## config.mk

```make
export PLATFORM = ihp-sg13g2
export DESIGN_NAME = lcd_timing_gen
export DESIGN_NICKNAME = d
export VERILOG_FILES = /design/src/rtl/video_types_pkg.sv /design/src/rtl/lcd_timing_gen.sv
export SDC_FILE = /design/constraint.sdc
export NUM_CORES = 1
export LEC_CHECK = 0
export BUFFER_PORTS_ARGS = -buffer_cell sg13g2_buf_2
export CORE_ASPECT_RATIO = 1.1
export CORE_MARGIN = 20
export CORE_UTILIZATION = 26
export CTS_BUF_LIST = sg13g2_buf_16
export CTS_CLUSTER_SIZE = 7
export DETAILED_ROUTE_END_ITERATION = 8
export GPL_ROUTABILITY_DRIVEN = 0
export HOLD_SLACK_MARGIN = 0.12
export SYNTH_ARGS = -nofsm -noshare
export SYNTH_HDL_FRONTEND = slang
export SYNTH_SLANG_ARGS = --single-unit
```

## constraint.sdc

```tcl
create_clock -name clk -period 3.55 [get_ports clk]
set_input_delay 0.5325 -clock clk [delete_from_list [all_inputs] [get_ports clk]]
set_output_delay 0.5325 -clock clk [all_outputs]
set_load 0.05 [all_outputs]
```

## src/rtl/video_types_pkg.sv

```systemverilog
// video_types: shared LCD mode encoding and default DMG-style timing constants.
package video_types;

    typedef enum logic [1:0] {
        HBLANK = 2'd0,
        VBLANK = 2'd1,
        OAM    = 2'd2,
        XFER   = 2'd3
    } lcd_mode_t;

    localparam int DEF_DOTS_PER_LINE = 456;
    localparam int DEF_VISIBLE_LINES = 144;
    localparam int DEF_TOTAL_LINES   = 154;
    localparam int DEF_OAM_DOTS      = 80;
    localparam int DEF_XFER_DOTS     = 172;

endpackage

```

## src/rtl/lcd_timing_gen.sv

```systemverilog
// lcd_timing_gen: dot/line counters, mode decode, draw/vblank/STAT strobes.
// Optional LY==LYC compare is built only when LCD_LYC_COMPARE_EN is defined.
module lcd_timing_gen
    import video_types::*;
#(
    parameter int DOTS_PER_LINE = DEF_DOTS_PER_LINE,
    parameter int VISIBLE_LINES = DEF_VISIBLE_LINES,
    parameter int TOTAL_LINES   = DEF_TOTAL_LINES,
    parameter int OAM_DOTS      = DEF_OAM_DOTS,
    parameter int XFER_DOTS     = DEF_XFER_DOTS
) (
    input  logic       clk,
    input  logic       reset,
    input  logic       lcd_enable,
    input  logic [7:0] lyc,
    input  logic [3:0] stat_ie,
    output logic       drawline,
    output logic [7:0] ly,
    output logic [1:0] mode,
    output logic       lyc_match,
    output logic       vblank_irq,
    output logic       stat_irq
);

    localparam int DW = $clog2(DOTS_PER_LINE);
    localparam logic [DW-1:0] DOT_LAST = DW'(DOTS_PER_LINE - 1);
    localparam logic [DW-1:0] OAM_END  = DW'(OAM_DOTS);
    localparam logic [DW-1:0] XFER_END = DW'(OAM_DOTS + XFER_DOTS);
    localparam logic [7:0]    VIS      = 8'(VISIBLE_LINES);
    localparam logic [7:0]    LINE_LAST = 8'(TOTAL_LINES - 1);

    logic [DW-1:0] r_dot;
    logic [7:0]    r_line;
    logic          r_running;
    logic          r_stat_prev;
    lcd_mode_t     w_mode;
    logic          w_visible;
    logic          w_lyc_match;
    logic          w_lyc_stat;
    logic          w_stat_line;

    // Counters advance only once running was already set, so enable costs one idle cycle.
    always_ff @(posedge clk or posedge reset) begin
        if (reset) begin
            r_dot       <= '0;
            r_line      <= '0;
            r_running   <= 1'b0;
            r_stat_prev <= 1'b0;
        end else begin
            r_stat_prev <= w_stat_line;
            if (!lcd_enable) begin
                r_dot     <= '0;
                r_line    <= '0;
                r_running <= 1'b0;
            end else begin
                r_running <= 1'b1;
                if (r_running) begin
                    if (r_dot == DOT_LAST) begin
                        r_dot  <= '0;
                        r_line <= (r_line == LINE_LAST) ? 8'd0 : r_line + 8'd1;
                    end else begin
                        r_dot <= r_dot + 1'b1;
                    end
                end
            end
        end
    end

`ifdef LCD_LYC_COMPARE_EN
    assign w_lyc_match = r_running && (r_line == lyc);
    assign w_lyc_stat  = w_lyc_match & stat_ie[3];
`else
    logic w_unused_lyc;
    assign w_unused_lyc = ^{lyc, stat_ie[3]};
    assign w_lyc_match  = 1'b0;
    assign w_lyc_stat   = 1'b0;
`endif

    // Mode and STAT line decoded straight from registered state; STAT is silent while halted.
    always_comb begin
        w_visible   = r_line < VIS;
        w_mode      = !r_running ? HBLANK :
                      !w_visible ? VBLANK :
                      (r_dot < OAM_END)  ? OAM :
                      (r_dot < XFER_END) ? XFER : HBLANK;
        w_stat_line = r_running & (((w_mode == HBLANK) & stat_ie[0]) |
                                   ((w_mode == VBLANK) & stat_ie[1]) |
                                   ((w_mode == OAM)    & stat_ie[2]) |
                                   w_lyc_stat);
    end

    assign ly         = r_line;
    assign mode       = w_mode;
    assign lyc_match  = w_lyc_match;
    assign drawline   = r_running && w_visible && (r_dot == OAM_END);
    assign vblank_irq = r_running && (r_line == VIS) && (r_dot == '0);
    assign stat_irq   = w_stat_line & ~r_stat_prev;

endmodule

```

==> impl_metrics.toml, run 1 <==
[sta]
tightest_slew_ns = 0.3207
setup_viol = 0
tns_ns = 0
finalHoldViolations = 0
skew_ns = 0.0009032
post-route-period-util = 0.4975
fmax_mhz = 566.2
relSlewSlack = 0.8721
maxSlewViolCount = 0
timing.hold.ws_ns = 0.3445
period_needed_ns = 1.766
grt_setup_unrepaired = "false"
setup_slack_ns = 1.784
fanout_violations = 0

[logic_synthesis]
synth_comb_area_leader = "simple AND/OR/NAND/NOR gates"
synth_top_area_frac = 0.4741
synth.most_common_cell = "dfrbpq_1"
synth_nets = 141
ys_warn_count = 1
synth-simple-area-share = 0.3207
mappedNetlistArea_sq_um = 1963
yosys-mux-area-fraction = 0.009242
syn-instance-count = 126
synth.distinct_cells = 27
ys_seq_area_frac = 0.4741
synth_xor_area_frac = 0.08133
syn_avg_cell_area_sq_um = 15.58
synth_top_cells_by_area = "dfrbpq_1, nor2_1, xnor2_1"
yosys_register_bits = 19
synth_compound_area_frac = 0.06745
yosys.area.top_type = "dfrbpq_1"
synth-main-ff-cell = "dfrbpq_1"
synth_common_cells = "dfrbpq_1, nor2_1, nand2_1"

[status]
status = "completed"

[drt]
first_pass_iters = 6
drtIter0Drc = 56
finalWirelength_mm = 3.518
ant_nets = 0
metal3_length_mm = 1.796
metal4WireLength_um = 39
avgRoutedWirePerCell_um = 23.45
viasPerCell = 6.040
wl_metal2_mm = 1.682
via_count = 906
route.detailed.drc = 0

[power]
p_leak_nw = 312.5
cellPowerDensity_nw_per_um2 = 251.7
irDropWorstVdd_mv = 0.9382

[floorplanning]
die_w_um = 122.9
ioPinCount = 29
start_util = 0.2735
n_tap_cell = 0
die_area_sq_um = 16110
rows = 23
fp.dieH_um = 131.1
coreArea_sq_um = 7178

[finish]
areaGrowthSynthToFinish_pct = 19.22
finalNetCount = 166
stdcell_area_sq_um = 2341
fillers = 478
layout-drive-gt1-share = 0.1600
diodes = 0

[clock_network]
postCtsSetupBuffers = 0
htree_num_levels = 2
cts_resized = 0
tritoncts = "built"
cts_made_buffers = 5
cts.sinks = 19
hold_buffers = 0
max-clock-path-buffers = 2
insertion_delay_ns = 0.13
root_buffer = "buf_16"
clkTransAtPathRegs_ns = 0.02

[setup_path]
startpoint_type = "flop"
critPathRequiredTime_ns = 3.02
startpoint = "r_dot[3]"
cp_max_fo = 5
cp.arrival_ns = 1.23
r2r-start = "r_running"
path_class = "reg -> out"
end_kind = "output pin"

[job]
cap_violations = 0

[worst_hold_path]
hp-class = "reg -> reg"
min_from = "r_dot[5]"

[global_routing]
track_usage = 0.03150
antenna_found_initial = 0
grt_start_max_net_pins = 9
grt_pass1_wl_mm = 5.486
grt_pass1_vias = 899
grt_overflow = 0

[place]
place_area_sq_um = 2108
pre_cts_slack_ns = 1.926
portBuffers = 18
dp_hpwl_mm = 2.718
-- layout make-up --
type	count	area, sq um	area share
multi-input cells	95	939.9	0.4015
flip-flops and latches	19	930.8	0.3977
clock buffers	5	226.8	0.09690
repair buffers	22	192.3	0.08217
inverters	7	38.10	0.01628
tie cells	1	7.258	0.003101
clock inverters	1	5.443	0.002326
-- cells by family (layout without fill, tap and decap cells) --
kind of cell,Yosys count,count (layout)
flops,19,19
simple gates,69,69
compound gates,14,14
other cells,1,1
buf+inv,11,35
mux,1,1
xor+xnor,11,11
-- sequential cells by signal, summed over array words and instances, names as in the netlist --
name / cells
r_dot: 9
ly: 8
r_running: 1
r_stat_prev: 1
-- cell usage in the layout (no fill, tap or decap), drive strengths merged --
cell	n
a21o	1
a21oi	5
a22oi	1
and2	7
and3	1
and4	1
buf	27
dfrbpq	19
inv	8
mux2	1
nand2	11
nand2b	5
nand3	5
nand3b	4
nand4	3
nor2	15
nor2b	3
nor3	6
nor4	6
o21ai	7
or2	2
tielo	1
xnor2	7
xor2	4
-- metal layers --
layer | vias up | track usage | part of all wire
Metal5 | - | 0 | 0
Metal4 | 0 | 0 | 0.011
Metal3 | 11 | 0.05611 | 0.51
Metal2 | 409 | 0.07160 | 0.48
Metal1 | 486 | - | -
-- power by group --
group	switching [W]	internal, W	total (W)
Clock	0.0000694	0.000205	0.000275
Combinational	0.0000115	0.00000595	0.0000175
Sequential	0.00000256	0.000294	0.000296
Total	0.0000835	0.000505	0.000589
-- metrics by stage --
step                      utilization  total power (W)  instances
after floorplan                     -        0.0003095        126
after global placement         0.2937        0.0003159        144
after detailed placement       0.2937        0.0003160        144
after CTS                      0.3261        0.0005928        150
after global routing           0.3261        0.0006042        150
final                          0.3261        0.0005890        150
-- final timing paths --
check                           end  slack (ns)  depth (start not counted)
max                        stat_irq        1.78                          6
min                        r_dot[5]        0.34                          2
max reg2reg                   ly[6]        2.00                          6
min reg2reg                r_dot[5]        0.34                          2
max in group asynchronous  r_dot[0]        2.54                          3
min in group asynchronous     ly[5]        0.72                          2
-- critical path, stage by stage (launching register included) --
cell and delay (ns):
dfrbpq_1 0.22, nand4_1 0.18, o21ai_1 0.20, a22oi_1 0.11
o21ai_1 0.11, nor2b_1 0.12, buf_2 0.15
No activity file was read; power rests on OpenSTA's default activity.
==> run 2: changes to the inputs <==
- clock period: 3.55 -> 1.5 ns (I/O delays scaled with it)
==> run 2 against run 1 <==
Effect of this change: sequential share of layout area decreased by 0.80 points; flip-flop and latch count did not move; final cell count is 4.0% higher; non-clock buffer count up 6; register-to-register slack worse by 1.7 ns; sequential power increased by 140%; total power grew 140%.
==> impl_metrics.toml, run 2 (same netlist as run 1, synthesis figures left out) <==
[sta]
post-route-period-util = 0.9498
fmax_mhz = 701.9
skew_ns = 0.001338
period_needed_ns = 1.425
finalHoldViolations = 0
fanout_violations = 0
maxSlewViolCount = 0
setup_viol = 0
relSlewSlack = 0.8702
tns_ns = 0
tightest_slew_ns = 0.3256

[global_routing]
grt_pass1_vias = 969
grt_pass1_wl_mm = 5.752
grt_overflow = 0
busiest_layer = "Metal2"
grt_start_max_net_pins = 9
use_metal3 = 0.05589
use_metal4 = 0
track_usage = 0.03269
gr-usage-metal2 = 0.07744
antenna_found_initial = 0

[drt]
ant_nets = 0
finalWirelength_mm = 3.533
drtIter0Drc = 41
first_pass_iters = 4
avgRoutedWirePerCell_um = 22.65
route.detailed.drc = 0
via_count = 889
viasPerCell = 5.699

[setup_path]
startpoint_type = "flop"
end_kind = "output pin"
r2r.worst_path.cells = 6
path_class = "reg -> out"
critPathRequiredTime_ns = 1.27
r2r_end = "ly[2]"
slowest_delay_ns = 0.22
cp.arrival_ns = 1.20
rrSetupSlack_ns = 0.26
cp_common_cell = "o21ai_1"
cp_max_fo = 5
crit_chain = "nand4_1 > o21ai_1 > a22oi_1 > o21ai_1 > nor2b_1 > buf_4"
slowest_stage = "dfrbpq_1"
r2r-start = "r_dot[0]"

[job]
cap_violations = 0

[clock_network]
cts.sinks = 19
clkTransAtPathRegs_ns = 0.02
cts_made_buffers = 5
max-clock-path-buffers = 2
tritoncts = "built"
root_buffer = "buf_16"
hold_buffers = 0
htree_num_levels = 2
insertion_delay_ns = 0.13

[floorplanning]
rows = 23
die_area_sq_um = 16110
ioPinCount = 29
fp.dieH_um = 131.1
n_tap_cell = 0
die_w_um = 122.9
start_util = 0.2735
coreArea_sq_um = 7178

[finish]
mostFrequentLayoutCells = "buf_2, dfrbpq_1, nor2_1"
fillers = 477
finalNetCount = 172
regMostFlops = "r_dot"
largest_reg_flops = 9
areaGrowthSynthToFinish_pct = 21.90
diodes = 0
layout-drive-gt1-share = 0.1667
utilization = 0.3334

[worst_hold_path]
hp-class = "in -> reg"
min_to = "r_running"
min_from = "lcd_enable"
min_path_cells = 1

[power]
cellPowerDensity_nw_per_um2 = 583.1
irDropWorstVdd_mv = 4.977
p_leak_nw = 309.5

[status]
status = "completed"

[place]
portBuffers = 18
dp_hpwl_mm = 2.800
run 2: stage by stage:
step	power (W)	area (sq um)	worst slack, ns	instances	hold slack (ns)
finish	0.001395	2393	0.07523	156	0.2471
global route	0.001433	2393	-0.02927	156	0.2467
CTS	0.001407	2371	0.03044	154	0.2442
detailed placement	0.0007486	2139	0.1807	148	0.3268
global placement	0.0007483	2139	0.1748	148	0.3220
floorplan	0.0007323	1963	0.05006	126	0.2572
run 2: repair_timing:
action | CTS | global route
gates resized for setup | 0 | 2
hold endpoints to repair | 0 | 0
setup buffers | 0 | 2
setup endpoints to repair | 0 | 1
run 2: critical path: cells and delay by family (launching register included):
family | cells | cell delay (ns)
buffers and inverters | 1 | 0.13
and+or+nand+nor | 2 | 0.29
DFF | 1 | 0.22
AOI/OAI and AO/OA | 3 | 0.42
run 2: power by group:
| group | internal (W) | switching, W |
|---|---|---|
| Sequential | 0.000696 | 0.00000471 |
| Combinational | 0.0000152 | 0.0000284 |
| Clock | 0.000486 | 0.000165 |
| Total | 0.00120 | 0.000198 |
run 2: layout make-up:
cell class                      count  area (sq um)  share of cell area
Tie cell                            1         7.258            0.003033
Inverter                            7         38.10             0.01592
Sequential cell                    19         932.6              0.3897
Timing Repair Buffer               28         243.1              0.1016
Multi-Input combinational cell     95         939.9              0.3927
Clock inverter                      1         5.443            0.002274
Clock buffer                        5         226.8             0.09477
run 2: worst max-delay path by stage:
stage                     slack (ns)  cells after the start  endpoint  startpoint
after floorplan                 0.05                      3  drawline       ly[6]
after global placement          0.17                      6  stat_irq    r_dot[3]
after detailed placement        0.18                      6  stat_irq    r_dot[3]
after CTS                       0.03                      6  stat_irq    r_dot[3]
after global routing           -0.03                      6  stat_irq    r_dot[3]
final                           0.08                      6  stat_irq    r_dot[3]
run 2: routing by layer:
layer	share of wire	wire [um]
Metal2	0.50	1751
Metal3	0.50	1774
Metal4	0.0020	7
Metal5	0	0
==> run 3: changes to the inputs <==
- CORE_UTILIZATION: 26 -> 30
==> run 3 against run 2 <==
Effect of this change: first-iteration DRC count rose by 120%; non-clock buffer count rose by 1; clock power barely moved; worst setup slack improved by 0.047 ns; maximum frequency rose by 3.4%; global-route usage rose by 0.75 points; sequential power barely moved; total power rose by 0.33%; worst hold slack improved by 0.0045 ns; die area fell by 9.2%; via count rose by 8.5%.
==> impl_metrics.toml, run 3 (same netlist as run 1, synthesis figures left out) <==
[floorplanning]
coreArea_sq_um = 6096
fp.dieH_um = 124.8
start_util = 0.3220
die_area_sq_um = 14620
rows = 21
die_w_um = 117.1
n_tap_cell = 0
ioPinCount = 29

[drt]
finalWirelength_mm = 3.887
wl_metal2_mm = 2.009
via_count = 965
avgRoutedWirePerCell_um = 24.76
first_pass_iters = 4
route.detailed.drc = 0
metal3_length_mm = 1.778
ant_nets = 0
metal4WireLength_um = 99
drtIter0Drc = 91
viasPerCell = 6.146

[sta]
tns_ns = 0
post-route-period-util = 0.9182
finalHoldViolations = 0
period_needed_ns = 1.377
maxSlewViolCount = 0
tightest_slew_ns = 0.3588
skew_ns = 0.001012
setup_viol = 0
setup_slack_ns = 0.1227
fanout_violations = 0
fmax_mhz = 726.0
relSlewSlack = 0.8569
grt_setup_unrepaired = "false"

[global_routing]
antenna_found_initial = 0
gr-usage-metal2 = 0.1025
grt_overflow = 0
busiest_layer = "Metal2"
use_metal4 = 0
grt_pass1_wl_mm = 6.415
grt_start_max_net_pins = 9
track_usage = 0.04023
use_metal3 = 0.06344
grt_pass1_vias = 1018

[setup_path]
crit_cells = 6
critical_path.top_delay_family = "compound AO/OA/AOI/OAI gates"
r2r.worst_path.cells = 6
cp.arrival_ns = 1.15
crit_chain = "nand4_1 > o21ai_1 > a22oi_1 > o21ai_1 > nor2b_2 > buf_4"
startpoint_type = "flop"
end_kind = "output pin"
cp_common_cell = "o21ai_1"
slowest_stage = "dfrbpq_1"
critPathRequiredTime_ns = 1.27
path_class = "reg -> out"
slowest_delay_ns = 0.23
cp_max_fo = 5
critical_path_buf_inv_count = 1

[finish]
fillers = 400
final_common_cell = "dfrbpq_1"
mostFrequentLayoutCells = "dfrbpq_1, buf_2, nor2_1"
diodes = 0
areaGrowthSynthToFinish_pct = 22.37
finalNetCount = 173
layout-drive-gt1-share = 0.1656
utilization = 0.3940
regMostFlops = "r_dot"
largest_reg_flops = 9

[clock_network]
htree_num_levels = 2
cts.sinks = 19
hold_buffers = 0
tritoncts = "built"
max-clock-path-buffers = 2
insertion_delay_ns = 0.13
clkTransAtPathRegs_ns = 0.02
cts_made_buffers = 5
root_buffer = "buf_16"

[place]
pre_cts_slack_ns = 0.1400
dp_hpwl_mm = 2.968
portBuffers = 18

[power]
p_leak_nw = 240.4
irDropWorstVdd_mv = 7.774
cellPowerDensity_nw_per_um2 = 582.8

[worst_hold_path]
hp-class = "in -> reg"
min_path_cells = 1

[status]
status = "completed"

[job]
cap_violations = 0
-- run 3: cell count changes in the layout (fill, tap and decap cells not counted), sizes merged --
cell | before | now
buf | 33 | 34
-- run 3: worst paths after layout --
kind | from | endpoint | slack (ns)
hold reg to reg | r_dot[7] | r_dot[7] | 0.34
max in group asynchronous | reset | ly[1] | 0.74
setup reg to reg | r_dot[3] | ly[1] | 0.27
setup / recovery | r_dot[3] | stat_irq | 0.12
min in group asynchronous | reset | r_dot[1] | 0.47
hold / removal | lcd_enable | r_running | 0.25
-- run 3: cell type report --
cell class	count	area, sq um	share of cell area
multi-input cells	95	943.5	0.3927
repair buffers	29	250.4	0.1042
inverters	7	38.10	0.01586
clock inverters	1	5.443	0.002266
flip-flops and latches	19	930.8	0.3875
tie cells	1	7.258	0.003021
clock buffers	5	226.8	0.09441
-- run 3: report_power, final --
group	switching (W)	internal [W]	total [W]
registers	0.00000511	0.000695	0.000700
clock network	0.000167	0.000486	0.000654
logic	0.0000299	0.0000156	0.0000455
total	0.000202	0.00120	0.00140
-- run 3: worst reg2reg max path: stages (launching register included) --
cell,delay (ns)
dfrbpq_1,0.21
nand3b_1,0.15
nor4_2,0.28
buf_2,0.18
nand2_1,0.07
mux2_1,0.14
and2_1,0.08
-- run 3: what timing repair did --
action	4_1_cts	5_1_grt
gates cloned	0	0
setup endpoints to repair	1	1
pin swaps	1	4
setup buffers	1	2
gates resized for setup	0	2
-- run 3: routing by layer --
| layer | part of all wire | up-vias |
|---|---|---|
| Metal5 | 0 | - |
| Metal3 | 0.46 | 25 |
| Metal1 | - | 504 |
| Metal4 | 0.025 | 0 |
| Metal2 | 0.52 | 436 |
-- run 3: through the flow --
stage                     hold WS (ns)  power (W)  instance area [sq um]  cells
after CTS                       0.2447   0.001404                   2379    155
after global routing            0.2523   0.001427                   2402    157
after floorplan                 0.2572  0.0007323                   1963    126
final                           0.2516   0.001400                   2402    157
after detailed placement        0.3337  0.0007498                   2139    148
after global placement          0.3303  0.0007478                   2139    148
